This design was run with a modified .lib file in place of the original IHP SG13G2 PDK's. Gate delays, capacitances and power were changed (see the excerpt below), so these are not the results of the original IHP SG13G2. The PDK's .lef, .gds and wire RC files are unchanged.

$ cat config.mk
export PLATFORM = ihp-sg13g2
export DESIGN_NAME = wbslave_timer
export DESIGN_NICKNAME = d
export VERILOG_FILES = /design/src/rtl/wbslave_timer_pkg.sv /design/src/rtl/wbslave_timer_cnt.sv /design/src/rtl/wbslave_timer.sv
export SDC_FILE = /design/constraint.sdc
export NUM_CORES = 1
export LEC_CHECK = 0
export BUFFER_PORTS_ARGS = -buffer_cell sg13g2_buf_2
export CORE_MARGIN = 24
export CORE_UTILIZATION = 45
export CTS_BUF_LIST = sg13g2_buf_8
export DETAILED_ROUTE_END_ITERATION = 7
export HOLD_SLACK_MARGIN = 0.08
export LIB_FILES = /design/modified/sg13g2_stdcell_typ_1p20V_25C.lib
export PLACE_DENSITY = 0.63
export SLEW_MARGIN = 20
export SYNTH_ARGS = -nofsm -noshare
export SYNTH_HDL_FRONTEND = slang
export SYNTH_SLANG_ARGS = --single-unit
$ cat constraint.sdc
create_clock -name CLK_I -period 1.9 [get_ports CLK_I]
set_input_delay 0.19 -clock CLK_I [delete_from_list [all_inputs] [get_ports CLK_I]]
set_output_delay 0.19 -clock CLK_I [all_outputs]
set_load 0.005 [all_outputs]
$ cat src/rtl/wbslave_timer_pkg.sv
// Shared constants for the Wishbone timer slave: register map, CTRL bit
// positions and bus handshake states.
package wbslave_timer_pkg;

   localparam logic [2:0] WBT_CTRL  = 3'd0;
   localparam logic [2:0] WBT_STAT  = 3'd1;
   localparam logic [2:0] WBT_LOAD  = 3'd2;
   localparam logic [2:0] WBT_COUNT = 3'd3;
   localparam logic [2:0] WBT_SCR0  = 3'd4;
   localparam logic [2:0] WBT_SCR3  = 3'd7;

   localparam int unsigned CTRL_EN   = 0;
   localparam int unsigned CTRL_IE   = 1;
   localparam int unsigned CTRL_AUTO = 2;

   typedef enum logic [1:0] {
      ST_IDLE = 2'd0,
      ST_WAIT = 2'd1,
      ST_RESP = 2'd2
   } bus_state_t;

endpackage

$ cat src/rtl/wbslave_timer_cnt.sv
// Timer core: CTRL, LOAD, COUNT and the sticky IRQ flag, updated from
// single-cycle write strobes issued by the bus FSM.
module wbslave_timer_cnt
   import wbslave_timer_pkg::*;
#(
   parameter int DW = 8
) (
   input  logic          clk,
   input  logic          rst_n,
   input  logic          ctrl_we,
   input  logic          stat_we,
   input  logic          load_we,
   input  logic [DW-1:0] wdata,
   output logic [2:0]    ctrl,
   output logic [DW-1:0] load,
   output logic [DW-1:0] count,
   output logic          irq
);

   logic tick_zero;
   logic arm;

   // Expiry detect and the "enable while already at zero" reload case
   always_comb begin
      tick_zero = ctrl[CTRL_EN] && (count == '0);
      arm       = ctrl_we && wdata[CTRL_EN] && !ctrl[CTRL_EN] && (count == '0);
   end

   // Control register; a software write wins over the one-shot self-clear
   always_ff @(posedge clk or negedge rst_n) begin
      if (!rst_n) begin
         ctrl <= '0;
      end else if (ctrl_we) begin
         ctrl <= wdata[2:0];
      end else if (tick_zero && !ctrl[CTRL_AUTO]) begin
         ctrl[CTRL_EN] <= 1'b0;
      end
   end

   // Reload value and down-counter
   always_ff @(posedge clk or negedge rst_n) begin
      if (!rst_n) begin
         load  <= '0;
         count <= '0;
      end else begin
         if (load_we) begin
            load  <= wdata;
            count <= wdata;
         end else if (arm) begin
            count <= load;
         end else if (tick_zero) begin
            if (ctrl[CTRL_AUTO]) begin
               count <= load;
            end
         end else if (ctrl[CTRL_EN]) begin
            count <= count - 1'b1;
         end
      end
   end

   // Sticky IRQ; a set on expiry beats a simultaneous write-one-to-clear
   always_ff @(posedge clk or negedge rst_n) begin
      if (!rst_n) begin
         irq <= 1'b0;
      end else if (tick_zero) begin
         irq <= 1'b1;
      end else if (stat_we && wdata[0]) begin
         irq <= 1'b0;
      end
   end

endmodule

$ cat src/rtl/wbslave_timer.sv
// Wishbone classic slave: address decode, handshake FSM with optional wait
// states, scratch registers, read mux, and the timer core.
module wbslave_timer
   import wbslave_timer_pkg::*;
#(
   parameter int AW          = 8,
   parameter int DW          = 8,
   parameter int SW          = 1,
   parameter int WAIT_STATES = 0
) (
   input  logic          CLK_I,
   input  logic          RST_I,
   input  logic [AW-1:0] ADR_I,
   input  logic [DW-1:0] DAT_I,
   output logic [DW-1:0] DAT_O,
   input  logic          WE_I,
   input  logic [SW-1:0] SEL_I,
   input  logic          STB_I,
   input  logic          CYC_I,
   output logic          ACK_O,
   output logic          ERR_O,
   output logic          INTR_O
);

   localparam logic [2:0] WS_LAST = 3'(WAIT_STATES - 1);

   bus_state_t    state, nstate;
   logic [2:0]    wcnt, wcnt_n;
   logic          req, mapped, resp, wr;
   logic [2:0]    off;
   logic [DW-1:0] rdata;
   logic [DW-1:0] scr [4];
   logic [2:0]    ctrl;
   logic [DW-1:0] load, count;
   logic          irq;

   // Request qualification and decode; responses need the request still present
   always_comb begin
      req    = STB_I && CYC_I;
      mapped = (ADR_I[AW-1:3] == '0);
      off    = ADR_I[2:0];
      resp   = (state == ST_RESP) && req;
      wr     = resp && mapped && WE_I && SEL_I[0];
   end

   // Handshake next-state logic; a dropped request in WAIT aborts silently
   always_comb begin
      nstate = state;
      wcnt_n = wcnt;
      case (state)
         ST_IDLE: begin
            if (req) begin
               wcnt_n = '0;
               nstate = (WAIT_STATES == 0) ? ST_RESP : ST_WAIT;
            end
         end
         ST_WAIT: begin
            if (!req) begin
               nstate = ST_IDLE;
            end else if (wcnt == WS_LAST) begin
               nstate = ST_RESP;
            end else begin
               wcnt_n = wcnt + 3'd1;
            end
         end
         ST_RESP: nstate = ST_IDLE;
         default: nstate = ST_IDLE;
      endcase
   end

   // Handshake state and wait counter
   always_ff @(posedge CLK_I or negedge RST_I) begin
      if (!RST_I) begin
         state <= ST_IDLE;
         wcnt  <= '0;
      end else begin
         state <= nstate;
         wcnt  <= wcnt_n;
      end
   end

   // Scratch registers at offsets 4..7
   always_ff @(posedge CLK_I or negedge RST_I) begin
      if (!RST_I) begin
         for (int unsigned i = 0; i < 4; i++) scr[i] <= '0;
      end else if (wr && off[2]) begin
         scr[off[1:0]] <= DAT_I;
      end
   end

   wbslave_timer_cnt #(.DW(DW)) u_cnt (
      .clk     (CLK_I),
      .rst_n   (RST_I),
      .ctrl_we (wr && (off == WBT_CTRL)),
      .stat_we (wr && (off == WBT_STAT)),
      .load_we (wr && (off == WBT_LOAD)),
      .wdata   (DAT_I),
      .ctrl    (ctrl),
      .load    (load),
      .count   (count),
      .irq     (irq)
   );

   // Read mux and bus outputs; data is driven only alongside ACK
   always_comb begin
      rdata = '0;
      case (off)
         WBT_CTRL:  rdata[2:0] = ctrl;
         WBT_STAT:  rdata[0]   = irq;
         WBT_LOAD:  rdata      = load;
         WBT_COUNT: rdata      = count;
         default:   rdata      = scr[off[1:0]];
      endcase
      ACK_O  = resp && mapped;
      ERR_O  = resp && !mapped;
      DAT_O  = ACK_O ? rdata : '0;
      INTR_O = irq && ctrl[CTRL_IE];
   end

endmodule
$ cat ihp-sg13g2_excerpts/config.mk
# From ihp-sg13g2/config.mk (excerpt)
# The design's config.mk overrides what is set with ?=.
export DONT_USE_CELLS += \
sg13g2_lgcp_1 \
sg13g2_sighold \
sg13g2_slgcp_1 \
sg13g2_dfrbp_2
export MIN_ROUTING_LAYER    ?= Metal2
export MAX_ROUTING_LAYER    ?= Metal5
$ cat ihp-sg13g2_excerpts/tech.lef
# From ihp-sg13g2/lef/sg13g2_tech.lef (excerpt)
LAYER Metal1
  TYPE ROUTING ;
  DIRECTION HORIZONTAL ;
  PITCH 0.42 ;
  WIDTH 0.16 ;
END Metal1
LAYER Metal2
  TYPE ROUTING ;
  DIRECTION VERTICAL ;
  PITCH 0.48 ;
  WIDTH 0.20 ;
END Metal2
LAYER Metal3
  TYPE ROUTING ;
  DIRECTION HORIZONTAL ;
  PITCH 0.42 ;
  WIDTH 0.20 ;
END Metal3
LAYER Metal4
  TYPE ROUTING ;
  DIRECTION VERTICAL ;
  PITCH 0.48 ;
  WIDTH 0.20 ;
END Metal4
LAYER Metal5
  TYPE ROUTING ;
  DIRECTION HORIZONTAL ;
  PITCH 0.42 ;
  WIDTH 0.20 ;
END Metal5
# From ihp-sg13g2/lef/sg13g2_stdcell.lef (excerpt)
SITE CoreSite
  CLASS CORE ;
  SIZE 0.48 BY 3.78 ;
END CoreSite
$ cat ihp-sg13g2_excerpts/setRC.tcl
# From ihp-sg13g2/setRC.tcl (excerpt)
# Resistance in kohm and capacitance in pF, per um of wire. Final timing uses extracted values instead.
set_layer_rc -layer Metal2 -resistance 2.53519E-03 -capacitance 1.69121E-04
set_layer_rc -layer Metal3 -resistance 1.54329E-03 -capacitance 1.82832E-04
set_layer_rc -layer Metal4 -resistance 6.31424E-04 -capacitance 1.66454E-04
set_layer_rc -layer Metal5 -resistance 6.84051E-04 -capacitance 8.57431E-05
set_wire_rc -signal -resistance 2.07259E-03 -capacitance 1.73072E-04
set_wire_rc -clock -resistance 2.48603E-03 -capacitance 1.44812E-04
$ cat ihp-sg13g2_excerpts/modified/cells.lib
/* modified .lib (not the original values) */
/* Excerpt of the modified library that the flow read. Cells: for some kinds of gate, the type with
   the most instances after synthesis. It also covers part of the worst setup path after synthesis.
   Delay tables are given for some arcs of that path, cut to the rows and columns near its slews and
   loads. Further tables are examples, with their first few index points only. Other cells,
   attributes and tables are omitted. */
/* /design/modified/sg13g2_stdcell_typ_1p20V_25C.lib (modified) */
library (sg13g2_stdcell_typ_1p20V_25C) {
  delay_model : table_lookup;
  capacitive_load_unit (1,pf);
  leakage_power_unit : "1pW";
  time_unit : "1ns";
  voltage_unit : "1V";
  nom_voltage : 1.2;
  power_lut_template (POWER_7x7ds1) {
    variable_1 : input_transition_time;
    variable_2 : total_output_net_capacitance;
  }
  lu_table_template (TIMING_DELAY_7x7ds1) {
    variable_1 : input_net_transition;
    variable_2 : total_output_net_capacitance;
  }
  power_lut_template (passive_POWER_7x1ds1) {
    variable_1 : input_transition_time;
  }
  cell (sg13g2_a21oi_1) {
    area : 9.072;
    cell_leakage_power : 84.713;
    pin (Y) {
      direction : "output";
      function : "!((A1*A2)+B1)";
      timing () {
        related_pin : "A1";
        timing_sense : negative_unate;
        timing_type : combinational;
        cell_rise (TIMING_DELAY_7x7ds1) {
          index_1 ("0.0186, 0.0966, 0.174");
          index_2 ("0.001, 0.0234, 0.039");
          values ( \
            "0.0703653, 0.268054, 0.403104", \
            "0.108972, 0.316743, 0.452429", \
            "0.130105, 0.357678, 0.49509" \
          );
        }
      }
    }
    pin (A1) {
      direction : "input";
      capacitance : 0.00319476;
    }
    pin (A2) {
      direction : "input";
      capacitance : 0.00323246;
    }
    pin (B1) {
      direction : "input";
      capacitance : 0.00305099;
    }
  }
  cell (sg13g2_and2_1) {
    area : 9.072;
    cell_leakage_power : 145.867;
    pin (X) {
      direction : "output";
      function : "(A*B)";
    }
    pin (A) {
      direction : "input";
      capacitance : 0.00294937;
    }
    pin (B) {
      direction : "input";
      capacitance : 0.0029419;
    }
  }
  cell (sg13g2_and3_1) {
    area : 12.7008;
    pin (X) {
      direction : "output";
      function : "(A*B*C)";
      timing () {
        related_pin : "C";
        timing_sense : positive_unate;
        timing_type : combinational;
        cell_fall (TIMING_DELAY_7x7ds1) {
          index_1 ("0.0186, 0.0966, 0.174");
          index_2 ("0.001, 0.0234, 0.039");
          values ( \
            "0.0794935, 0.146979, 0.187642", \
            "0.123738, 0.19205, 0.23287", \
            "0.153723, 0.223615, 0.26453" \
          );
        }
      }
    }
    pin (A) {
      direction : "input";
      capacitance : 0.00294144;
    }
    pin (B) {
      direction : "input";
      capacitance : 0.00291672;
    }
    pin (C) {
      direction : "input";
      capacitance : 0.00292608;
    }
  }
  cell (sg13g2_buf_1) {
    area : 7.2576;
    cell_leakage_power : 102.595;
    pin (X) {
      direction : "output";
      function : "A";
    }
    pin (A) {
      direction : "input";
      capacitance : 0.0028066;
    }
  }
  cell (sg13g2_buf_8) {
    area : 23.5872;
    pin (X) {
      direction : "output";
      function : "A";
      timing () {
        related_pin : "A";
        timing_sense : positive_unate;
        timing_type : combinational;
        cell_rise (TIMING_DELAY_7x7ds1) {
          index_1 ("0.0186, 0.0966");
          index_2 ("0.001, 0.1872");
          values ( \
            "0.075425, 0.17376", \
            "0.126466, 0.226388" \
          );
        }
      }
    }
    pin (A) {
      direction : "input";
      capacitance : 0.0106216;
    }
  }
  cell (sg13g2_dfrbpq_1) {
    area : 48.9888;
    cell_leakage_power : 387.992;
    pin (Q) {
      direction : "output";
      function : "IQ";
      timing () {
        related_pin : "CLK";
        timing_sense : non_unate;
        timing_type : rising_edge;
        cell_fall (TIMING_DELAY_7x7ds1) {
          index_1 ("0.0186, 0.0966");
          index_2 ("0.001, 0.0234, 0.039");
          values ( \
            "0.137314, 0.186115, 0.216921", \
            "0.170786, 0.219699, 0.250627" \
          );
        }
      }
    }
    pin (CLK) {
      direction : "input";
      capacitance : 0.00318513;
      internal_power () {
        rise_power (passive_POWER_7x1ds1) {
          index_1 ("0.0186, 0.0966, 0.174");
          values ( \
            "0.00927931, 0.00895482, 0.008977" \
          );
        }
      }
    }
    pin (D) {
      direction : "input";
      capacitance : 0.00163256;
    }
    pin (RESET_B) {
      direction : "input";
      capacitance : 0.00584966;
    }
    ff (IQ,IQN) {
      clear : "RESET_B'";
      clocked_on : "CLK";
      next_state : "D";
    }
  }
  cell (sg13g2_inv_1) {
    area : 5.4432;
    cell_leakage_power : 69.3035;
    pin (Y) {
      direction : "output";
      function : "!(A)";
      timing () {
        related_pin : "A";
        timing_sense : negative_unate;
        timing_type : combinational;
        cell_rise (TIMING_DELAY_7x7ds1) {
          index_1 ("0.0186, 0.0966");
          index_2 ("0.001, 0.0234, 0.039");
          values ( \
            "0.0191252, 0.0789541, 0.119167", \
            "0.0370451, 0.118462, 0.160278" \
          );
        }
      }
    }
    pin (A) {
      direction : "input";
      capacitance : 0.00318287;
    }
  }
  cell (sg13g2_mux2_1) {
    area : 18.144;
    cell_leakage_power : 197.071;
    pin (X) {
      direction : "output";
      function : "(!S*A0)+(S*A1)";
      internal_power () {
        related_pin : "S";
        rise_power (POWER_7x7ds1) {
          index_1 ("0.0186, 0.0966, 0.174");
          index_2 ("0.001, 0.0234");
          values ( \
            "0.0120721, 0.0125783", \
            "0.0119506, 0.0124312", \
            "0.0119091, 0.0122955" \
          );
        }
      }
    }
    pin (A0) {
      direction : "input";
      capacitance : 0.00286397;
    }
    pin (A1) {
      direction : "input";
      capacitance : 0.00297115;
    }
    pin (S) {
      direction : "input";
      capacitance : 0.00520182;
    }
  }
  cell (sg13g2_mux2_2) {
    area : 19.9584;
    pin (X) {
      direction : "output";
      function : "(!S*A0)+(S*A1)";
      timing () {
        related_pin : "A1";
        timing_sense : positive_unate;
        timing_type : combinational;
        cell_fall (TIMING_DELAY_7x7ds1) {
          index_1 ("0.0966, 0.174, 0.3294");
          index_2 ("0.001, 0.0468");
          values ( \
            "0.12024, 0.19133", \
            "0.142414, 0.215126", \
            "0.176857, 0.253474" \
          );
        }
      }
    }
    pin (A0) {
      direction : "input";
      capacitance : 0.00285524;
    }
    pin (A1) {
      direction : "input";
      capacitance : 0.00296153;
    }
    pin (S) {
      direction : "input";
      capacitance : 0.00519345;
    }
  }
  cell (sg13g2_nand3_1) {
    area : 9.072;
    cell_leakage_power : 77.5945;
    pin (Y) {
      direction : "output";
      function : "!(A*B*C)";
    }
    pin (A) {
      direction : "input";
      capacitance : 0.00262059;
    }
    pin (B) {
      direction : "input";
      capacitance : 0.00273864;
    }
    pin (C) {
      direction : "input";
      capacitance : 0.00271104;
    }
  }
  cell (sg13g2_nand4_1) {
    area : 10.8864;
    pin (Y) {
      direction : "output";
      function : "!(A*B*C*D)";
      timing () {
        related_pin : "D";
        timing_sense : negative_unate;
        timing_type : combinational;
        cell_fall (TIMING_DELAY_7x7ds1) {
          index_1 ("0.0186, 0.0966, 0.174");
          index_2 ("0.001, 0.0234");
          values ( \
            "0.0713424, 0.224365", \
            "0.0935628, 0.249387", \
            "0.10879, 0.269555" \
          );
        }
      }
    }
    pin (A) {
      direction : "input";
      capacitance : 0.00261264;
    }
    pin (B) {
      direction : "input";
      capacitance : 0.00273941;
    }
    pin (C) {
      direction : "input";
      capacitance : 0.00275645;
    }
    pin (D) {
      direction : "input";
      capacitance : 0.0027294;
    }
  }
  cell (sg13g2_nor2_1) {
    area : 7.2576;
    cell_leakage_power : 62.1926;
    pin (Y) {
      direction : "output";
      function : "!(A+B)";
    }
    pin (A) {
      direction : "input";
      capacitance : 0.00264539;
    }
    pin (B) {
      direction : "input";
      capacitance : 0.00253958;
    }
  }
  cell (sg13g2_nor4_2) {
    area : 21.7728;
    pin (Y) {
      direction : "output";
      function : "!(A+B+C+D)";
      timing () {
        related_pin : "C";
        timing_sense : negative_unate;
        timing_type : combinational;
        cell_rise (TIMING_DELAY_7x7ds1) {
          index_1 ("0.0186, 0.0966, 0.174");
          index_2 ("0.001, 0.0468");
          values ( \
            "0.0814257, 0.32619", \
            "0.102497, 0.34944", \
            "0.116661, 0.371056" \
          );
        }
      }
    }
    pin (A) {
      direction : "input";
      capacitance : 0.00501023;
    }
    pin (B) {
      direction : "input";
      capacitance : 0.00497393;
    }
    pin (C) {
      direction : "input";
      capacitance : 0.00493469;
    }
    pin (D) {
      direction : "input";
      capacitance : 0.00481455;
    }
  }
  cell (sg13g2_o21ai_1) {
    area : 9.072;
    cell_leakage_power : 155.767;
    pin (Y) {
      direction : "output";
      function : "!((A1+A2)*B1)";
      timing () {
        related_pin : "A1";
        timing_sense : negative_unate;
        timing_type : combinational;
        cell_rise (TIMING_DELAY_7x7ds1) {
          index_1 ("0.0186, 0.0966");
          index_2 ("0.001, 0.0234, 0.039");
          values ( \
            "0.0634994, 0.212446, 0.314435", \
            "0.0905809, 0.24323, 0.345488" \
          );
        }
      }
      internal_power () {
        related_pin : "B1";
        rise_power (POWER_7x7ds1) {
          index_1 ("0.0186, 0.0966, 0.174");
          index_2 ("0.001, 0.0234");
          values ( \
            "0.00144996, 0.00188966", \
            "0.00131865, 0.00168758", \
            "0.0014456, 0.00156373" \
          );
        }
      }
    }
    pin (A1) {
      direction : "input";
      capacitance : 0.00343898;
    }
    pin (A2) {
      direction : "input";
      capacitance : 0.00340741;
    }
    pin (B1) {
      direction : "input";
      capacitance : 0.00327382;
    }
  }
  cell (sg13g2_or3_1) {
    area : 12.7008;
    cell_leakage_power : 165.815;
    pin (X) {
      direction : "output";
      function : "(A+B+C)";
      timing () {
        related_pin : "A";
        timing_sense : positive_unate;
        timing_type : combinational;
        cell_fall (TIMING_DELAY_7x7ds1) {
          index_1 ("0.0186, 0.0966, 0.174");
          index_2 ("0.001, 0.0234");
          values ( \
            "0.15025, 0.234937", \
            "0.180769, 0.265631", \
            "0.202075, 0.288273" \
          );
        }
      }
    }
    pin (A) {
      direction : "input";
      capacitance : 0.00311308;
    }
    pin (B) {
      direction : "input";
      capacitance : 0.00303316;
    }
    pin (C) {
      direction : "input";
      capacitance : 0.0028837;
    }
  }
  cell (sg13g2_xor2_1) {
    area : 14.5152;
    cell_leakage_power : 177.424;
    pin (X) {
      direction : "output";
      function : "(A^B)";
      timing () {
        related_pin : "A";
        timing_sense : non_unate;
        timing_type : combinational;
        cell_rise (TIMING_DELAY_7x7ds1) {
          index_1 ("0.0186, 0.0966");
          index_2 ("0.001, 0.0234");
          values ( \
            "0.0751695, 0.244054", \
            "0.111795, 0.286422" \
          );
        }
      }
    }
    pin (A) {
      direction : "input";
      capacitance : 0.0052282;
    }
    pin (B) {
      direction : "input";
      capacitance : 0.00467341;
    }
  }
}
Results with the modified .lib:
## The excerpt's cells in the synthesized netlist

Cells by type:

| cell | count | total area (um^2) |
|---|---|---|
| dfrbpq_1 | 53 | 2,596.4 |
| mux2_1 | 40 | 725.8 |
| o21ai_1 | 20 | 181.4 |
| nand3_1 | 19 | 172.4 |
| nor2_1 | 15 | 108.9 |
| buf_1 | 9 | 65.3 |
| inv_1 | 9 | 49.0 |
| a21oi_1 | 8 | 72.6 |
| nand4_1 | 6 | 65.3 |
| and2_1 | 6 | 54.4 |
| nor4_2 | 3 | 65.3 |
| and3_1 | 3 | 38.1 |
| or3_1 | 3 | 38.1 |
| xor2_1 | 2 | 29.0 |
| buf_8 | 1 | 23.6 |
| mux2_2 | 1 | 20.0 |
| other types (16) | 65 | 874.3 |
| all cells | 263 | 5,179.8 |

## Slew, load and delay along the worst setup path after synthesis

OpenSTA, ideal clock, no wires.

- Kind: register to register
- Clock arrival at the launching flip-flop: 0.0000 ns

Arcs:

| cell | arc | edges | slew at the input (ns) | fanout | load capacitance (pF) | arc delay (ns) |
|---|---|---|---|---|---|---|
| dfrbpq_1 | CLK -> Q | rise -> fall | 0.0000 | 6 | 0.0222 | 0.1754 |
| nor4_2 | C -> Y | fall -> rise | 0.0669 | 6 | 0.0187 | 0.1898 |
| and2_1 | A -> X | rise -> rise | 0.1946 | 1 | 0.0108 | 0.1778 |
| buf_8 | A -> X | rise -> rise | 0.0704 | 7 | 0.0212 | 0.1201 |
| nand4_1 | D -> Y | rise -> fall | 0.0357 | 3 | 0.0093 | 0.1329 |
| mux2_2 | A1 -> X | fall -> fall | 0.1333 | 6 | 0.0165 | 0.1551 |
| and3_1 | C -> X | fall -> fall | 0.0471 | 1 | 0.0031 | 0.1020 |
| or3_1 | A -> X | fall -> fall | 0.0285 | 1 | 0.0016 | 0.1566 |

- Data arrival time: 1.2097 ns
- Data required time: 1.7906 ns
- Path slack: 0.5808 ns

Results with the modified .lib:
==> PnR_summary.wiki <==
{| class="wikitable"
! Metric !! Value
|-
| Area of the die || 24120 sq um
|-
| Die Y || 155.3 microns
|-
| R2R Setup Slk || 0.46 ns
|-
| Area overhead of the layout relative to synthesis || 11.24%
|-
| Placed instance count || 306
|-
| RSZ-0062 raised after global routing || no
|-
| Run status || finished, final reports clean
|-
| Number of hold violations in the final report || 0
|-
| Pin count of the biggest net entering global routing || 9
|-
| Cells taking the most area after synthesis || sg13g2_dfrbpq_1 (50%), sg13g2_mux2_1 (14%), sg13g2_mux4_1 (6.6%)
|-
| Clock slew at the register clock pins of the worst setup and hold paths || 0.04 ns
|-
| Register area || 2596 sq um
|-
| Prevailing post-synth register cell || sg13g2_dfrbpq_1
|-
| Reg-to-Reg Start || state[1]$_DFFE_PN0P_
|-
| Wire length after detailed routing || 9830 microns
|-
| Root cell of the clock tree || sg13g2_buf_8
|-
| First-pass GRT wire length || 15430 microns
|-
| Number of port buffers || 32
|-
| Routability congestion estimate from global placement || 0.4559
|-
| Number of nets in the final layout || 339
|-
| Arrival time at the worst endpoint || 1.34 ns
|-
| Diode count || 0
|-
| Worst path most repeated cell || sg13g2_buf_2
|-
| Synthesized area per cell || 19.70 sq um
|-
| Setup crit end kind || output port
|-
| Max Clock Freq || 652.6 MHz
|-
| Vias per inst || 7.025
|-
| Worst hold margin || 0.1071 ns
|-
| Post-synthesis cell type with the largest combined area || sg13g2_dfrbpq_1
|-
| Worst min-delay path class || input pin to flip-flop
|-
| Initial cell density of the core || 0.4742
|-
| Startpoint type of the worst setup path || input pin
|-
| Fraction of power spent switching nets || 0.1734
|-
| Sequential share of power || 0.597
|-
| Gate Count Post-Synth || 263
|-
| End point of the worst hold path || state[1]$_DFFE_PN0P_
|-
| Antenna violations before repair || 0
|-
| Detailed placer's ending HPWL || 7601 microns
|-
| Final Slew Violations || 0
|-
| Std-Cell Rows || 27
|-
| Setup fix buffers added after clock tree synthesis || 0
|-
| Number of global-route vias before repair || 2324
|-
| Origin of the worst min-delay path || STB_I
|-
| CTS tree || built
|-
| Reg2Reg Capture Point || u_cnt.load[7]$_DFFE_PN0P_
|-
| TritonCTS sink count || 53
|-
| LEAKAGE || 252.2 nW
|-
| Max stage delay on crit path || 0.24 ns
|-
| # IOs || 33
|-
| Remaining number of nets flagged by the antenna check after routing || 0
|-
| Internal power || 1.730 mW
|-
| Clock network fraction of design power || 0.346
|-
| Portion of total power attributed to combinational logic || 0.058
|-
| Core Footprint || 10920 sq um
|-
| Average wire per standard cell || 30.91 microns
|-
| Post-cts resize count || 0
|-
| Pins over their fanout limit || 0
|-
| Cell family with most CP delay || buffers and inverters
|-
| Clock skew after layout || 0.006064 ns
|-
| Final cell count without fillers || 318
|-
| Proportion of layout cells with a drive suffix above 1 || 0.1604
|-
| Count of filler cells inserted in the layout || 619
|-
| Mapped Area || 5180 sq um
|-
| Reported max-cap violation count || 0
|-
| Pwr Density || 363.3 nW/um^2
|-
| Post-synth net total || 285
|-
| Number of buffers and inverters on the critical path || 4
|-
| Number of buffers created by CTS || 9
|-
| Netlist cell types || 32
|-
| Vias || 2234
|-
| FF+latch count, synth || 53
|-
| Time the final worst path needs with I/O delays and setup || 1.532 ns
|-
| Max FO, Critical Path || 8
|-
| Number of warnings printed during yosys synthesis || 1
|-
| Final setup vio count || 0
|-
| Area share of the leading cell type in the synthesized netlist || 0.5013
|-
| Kind of critical path || input pin to output port
|-
| Overall power || 2.093 mW
|-
| WP data required || 1.71 ns
|-
| Transition time of the tightest slew-check pin || 0.5109 ns
|-
| Crit-path cells || buf_2 > buf_2 > buf_1 > nor2b_1 > a22oi_1 > nor2_1 > buf_2
|-
| Clock latency reported for the late side of the worst-skew pair || 0.27 ns
|-
| Hold path depth || 3
|-
| Most numerous cell in the Yosys netlist || sg13g2_dfrbpq_1
|-
| DR DRC count || 0
|-
| Top post-synthesis cells by count || sg13g2_dfrbpq_1 (53), sg13g2_mux2_1 (40), sg13g2_o21ai_1 (20), sg13g2_nand2_1 (19), sg13g2_nand3_1 (19)
|-
| Drt pass-1 iters || 4
|-
| Chip width || 155.3 microns
|-
| Total overflow reported by the global router || 0
|-
| Iter 0 DRT Violations || 165
|-
| Max Root-Sink Buffers || 2
|-
| Worst Setup Slack, final || 0.3676 ns
|-
| Sw power || 363.0 uW
|-
| Area used by multi-input combinational logic || 2400 sq um
|-
| Final worst-path cycle share || 0.8065
|-
| GRT Resource Usage Total || 0.05721
|-
| Number of hold-repair buffers added at the cts stage || 0
|-
| IR drop worst, VDD || 0.003996 V
|-
| Post-Place Worst Slack || 0.3163 ns
|-
| Sum Neg Setup Slack || 0 ns
|-
| TAP cells || 0
|-
| Max_slew headroom || 0.7962
|-
| Number of H-tree branching levels || 3
|-
| Number of cells on the worst reg-to-reg path || 6
|-
| Worst-path cell with the longest stage delay || sg13g2_buf_1
|-
| Sequential share of the synthesized area || 0.5013
|}
==> metrics by stage <==
stage / utilization / instance area (sq um)
after global placement: 0.5066 / 5534
after global routing: 0.5275 / 5763
after detailed placement: 0.5066 / 5534
final: 0.5275 / 5763
after floorplan: - / 5180
after CTS: 0.5275 / 5763
==> final cells by class <==
class | instances | area share
clock inverters | 3 | 0.002834
multi-input cells | 186 | 0.4166
repair buffers | 58 | 0.08470
inverters | 9 | 0.008501
flip-flops and latches | 53 | 0.4506
clock buffers | 9 | 0.03684
==> power groups by stage <==
stage / logic, mW / clock network (mW) / registers (mW)
6_report: 0.121 / 0.723 / 1.25
5_1_grt: 0.130 / 0.773 / 1.25
4_1_cts: 0.121 / 0.738 / 1.25
3_5_place_dp: 0.121 / 0 / 1.27
3_3_place_gp: 0.121 / 0 / 1.27
2_1_floorplan: 0.0618 / 0 / 1.26
==> worst register-to-register path, stage delays in order, from the launching register on <==
cell and delay, ns:
sg13g2_dfrbpq_1 0.18, sg13g2_nand3_1 0.11, sg13g2_nor4_2 0.30, sg13g2_and3_1 0.33, sg13g2_buf_1 0.25, sg13g2_nand2_1 0.10, sg13g2_o21ai_1 0.05
==> state kept, by name, summed over array words and instances, names as in the netlist <==
register / cells
u_cnt.count: 8
state: 1
u_cnt.irq: 1
u_cnt.load: 8
scr: 32
u_cnt.ctrl: 3
==> cell usage in the layout (no fill, tap or decap), drive strengths merged <==
master	instances
dfrbpq	53
nor3	4
mux4	9
nand2b	3
mux2	41
nor2	15
a22oi	7
and4	1
o21ai	20
or3	3
nand4	6
a21oi	8
xnor2	1
nor2b	4
a221oi	2
and2	6
buf	67
inv	12
nand3b	2
nor4	6
nand3	19
or4	1
or2	2
and3	3
a21o	1
nand2	20
xor2	2
==> worst max path at each step <==
stage                                           from                         end  slack, ns  depth (start not counted)
final                                       ADR_I[1]                    DAT_O[3]       0.37                          7
after global routing            state[1]$_DFFE_PN0P_                    DAT_O[2]       0.26                          5
after CTS                       state[1]$_DFFE_PN0P_                    DAT_O[2]       0.34                          5
after detailed placement                    ADR_I[7]         scr[27]$_DFFE_PN0P_       0.32                          6
after global placement                      ADR_I[3]  u_cnt.count[1]$_DFFE_PN0P_       0.30                          7
after floorplan           u_cnt.count[1]$_DFFE_PN0P_  u_cnt.count[0]$_DFFE_PN0P_       0.58                          7
==> logic make-up after synthesis <==
group,Yosys count,synth area share
xor gates and xnor gates,3,0.008407
and+or+nand+nor,95,0.1730
DFF,53,0.5013
AOI/OAI and AO/OA,38,0.07176
buffers and inverters,24,0.03538
muxes,50,0.2102
==> metal layers <==
metal | up-vias | wire length, microns | global-route usage
Metal1 | 1127 | - | -
Metal4 | 4 | 312 | 0.001516
Metal2 | 1045 | 5417 | 0.1478
Metal5 | - | 18 | 0
Metal3 | 58 | 4082 | 0.08667
No activity file was read; power rests on OpenSTA's default activity.
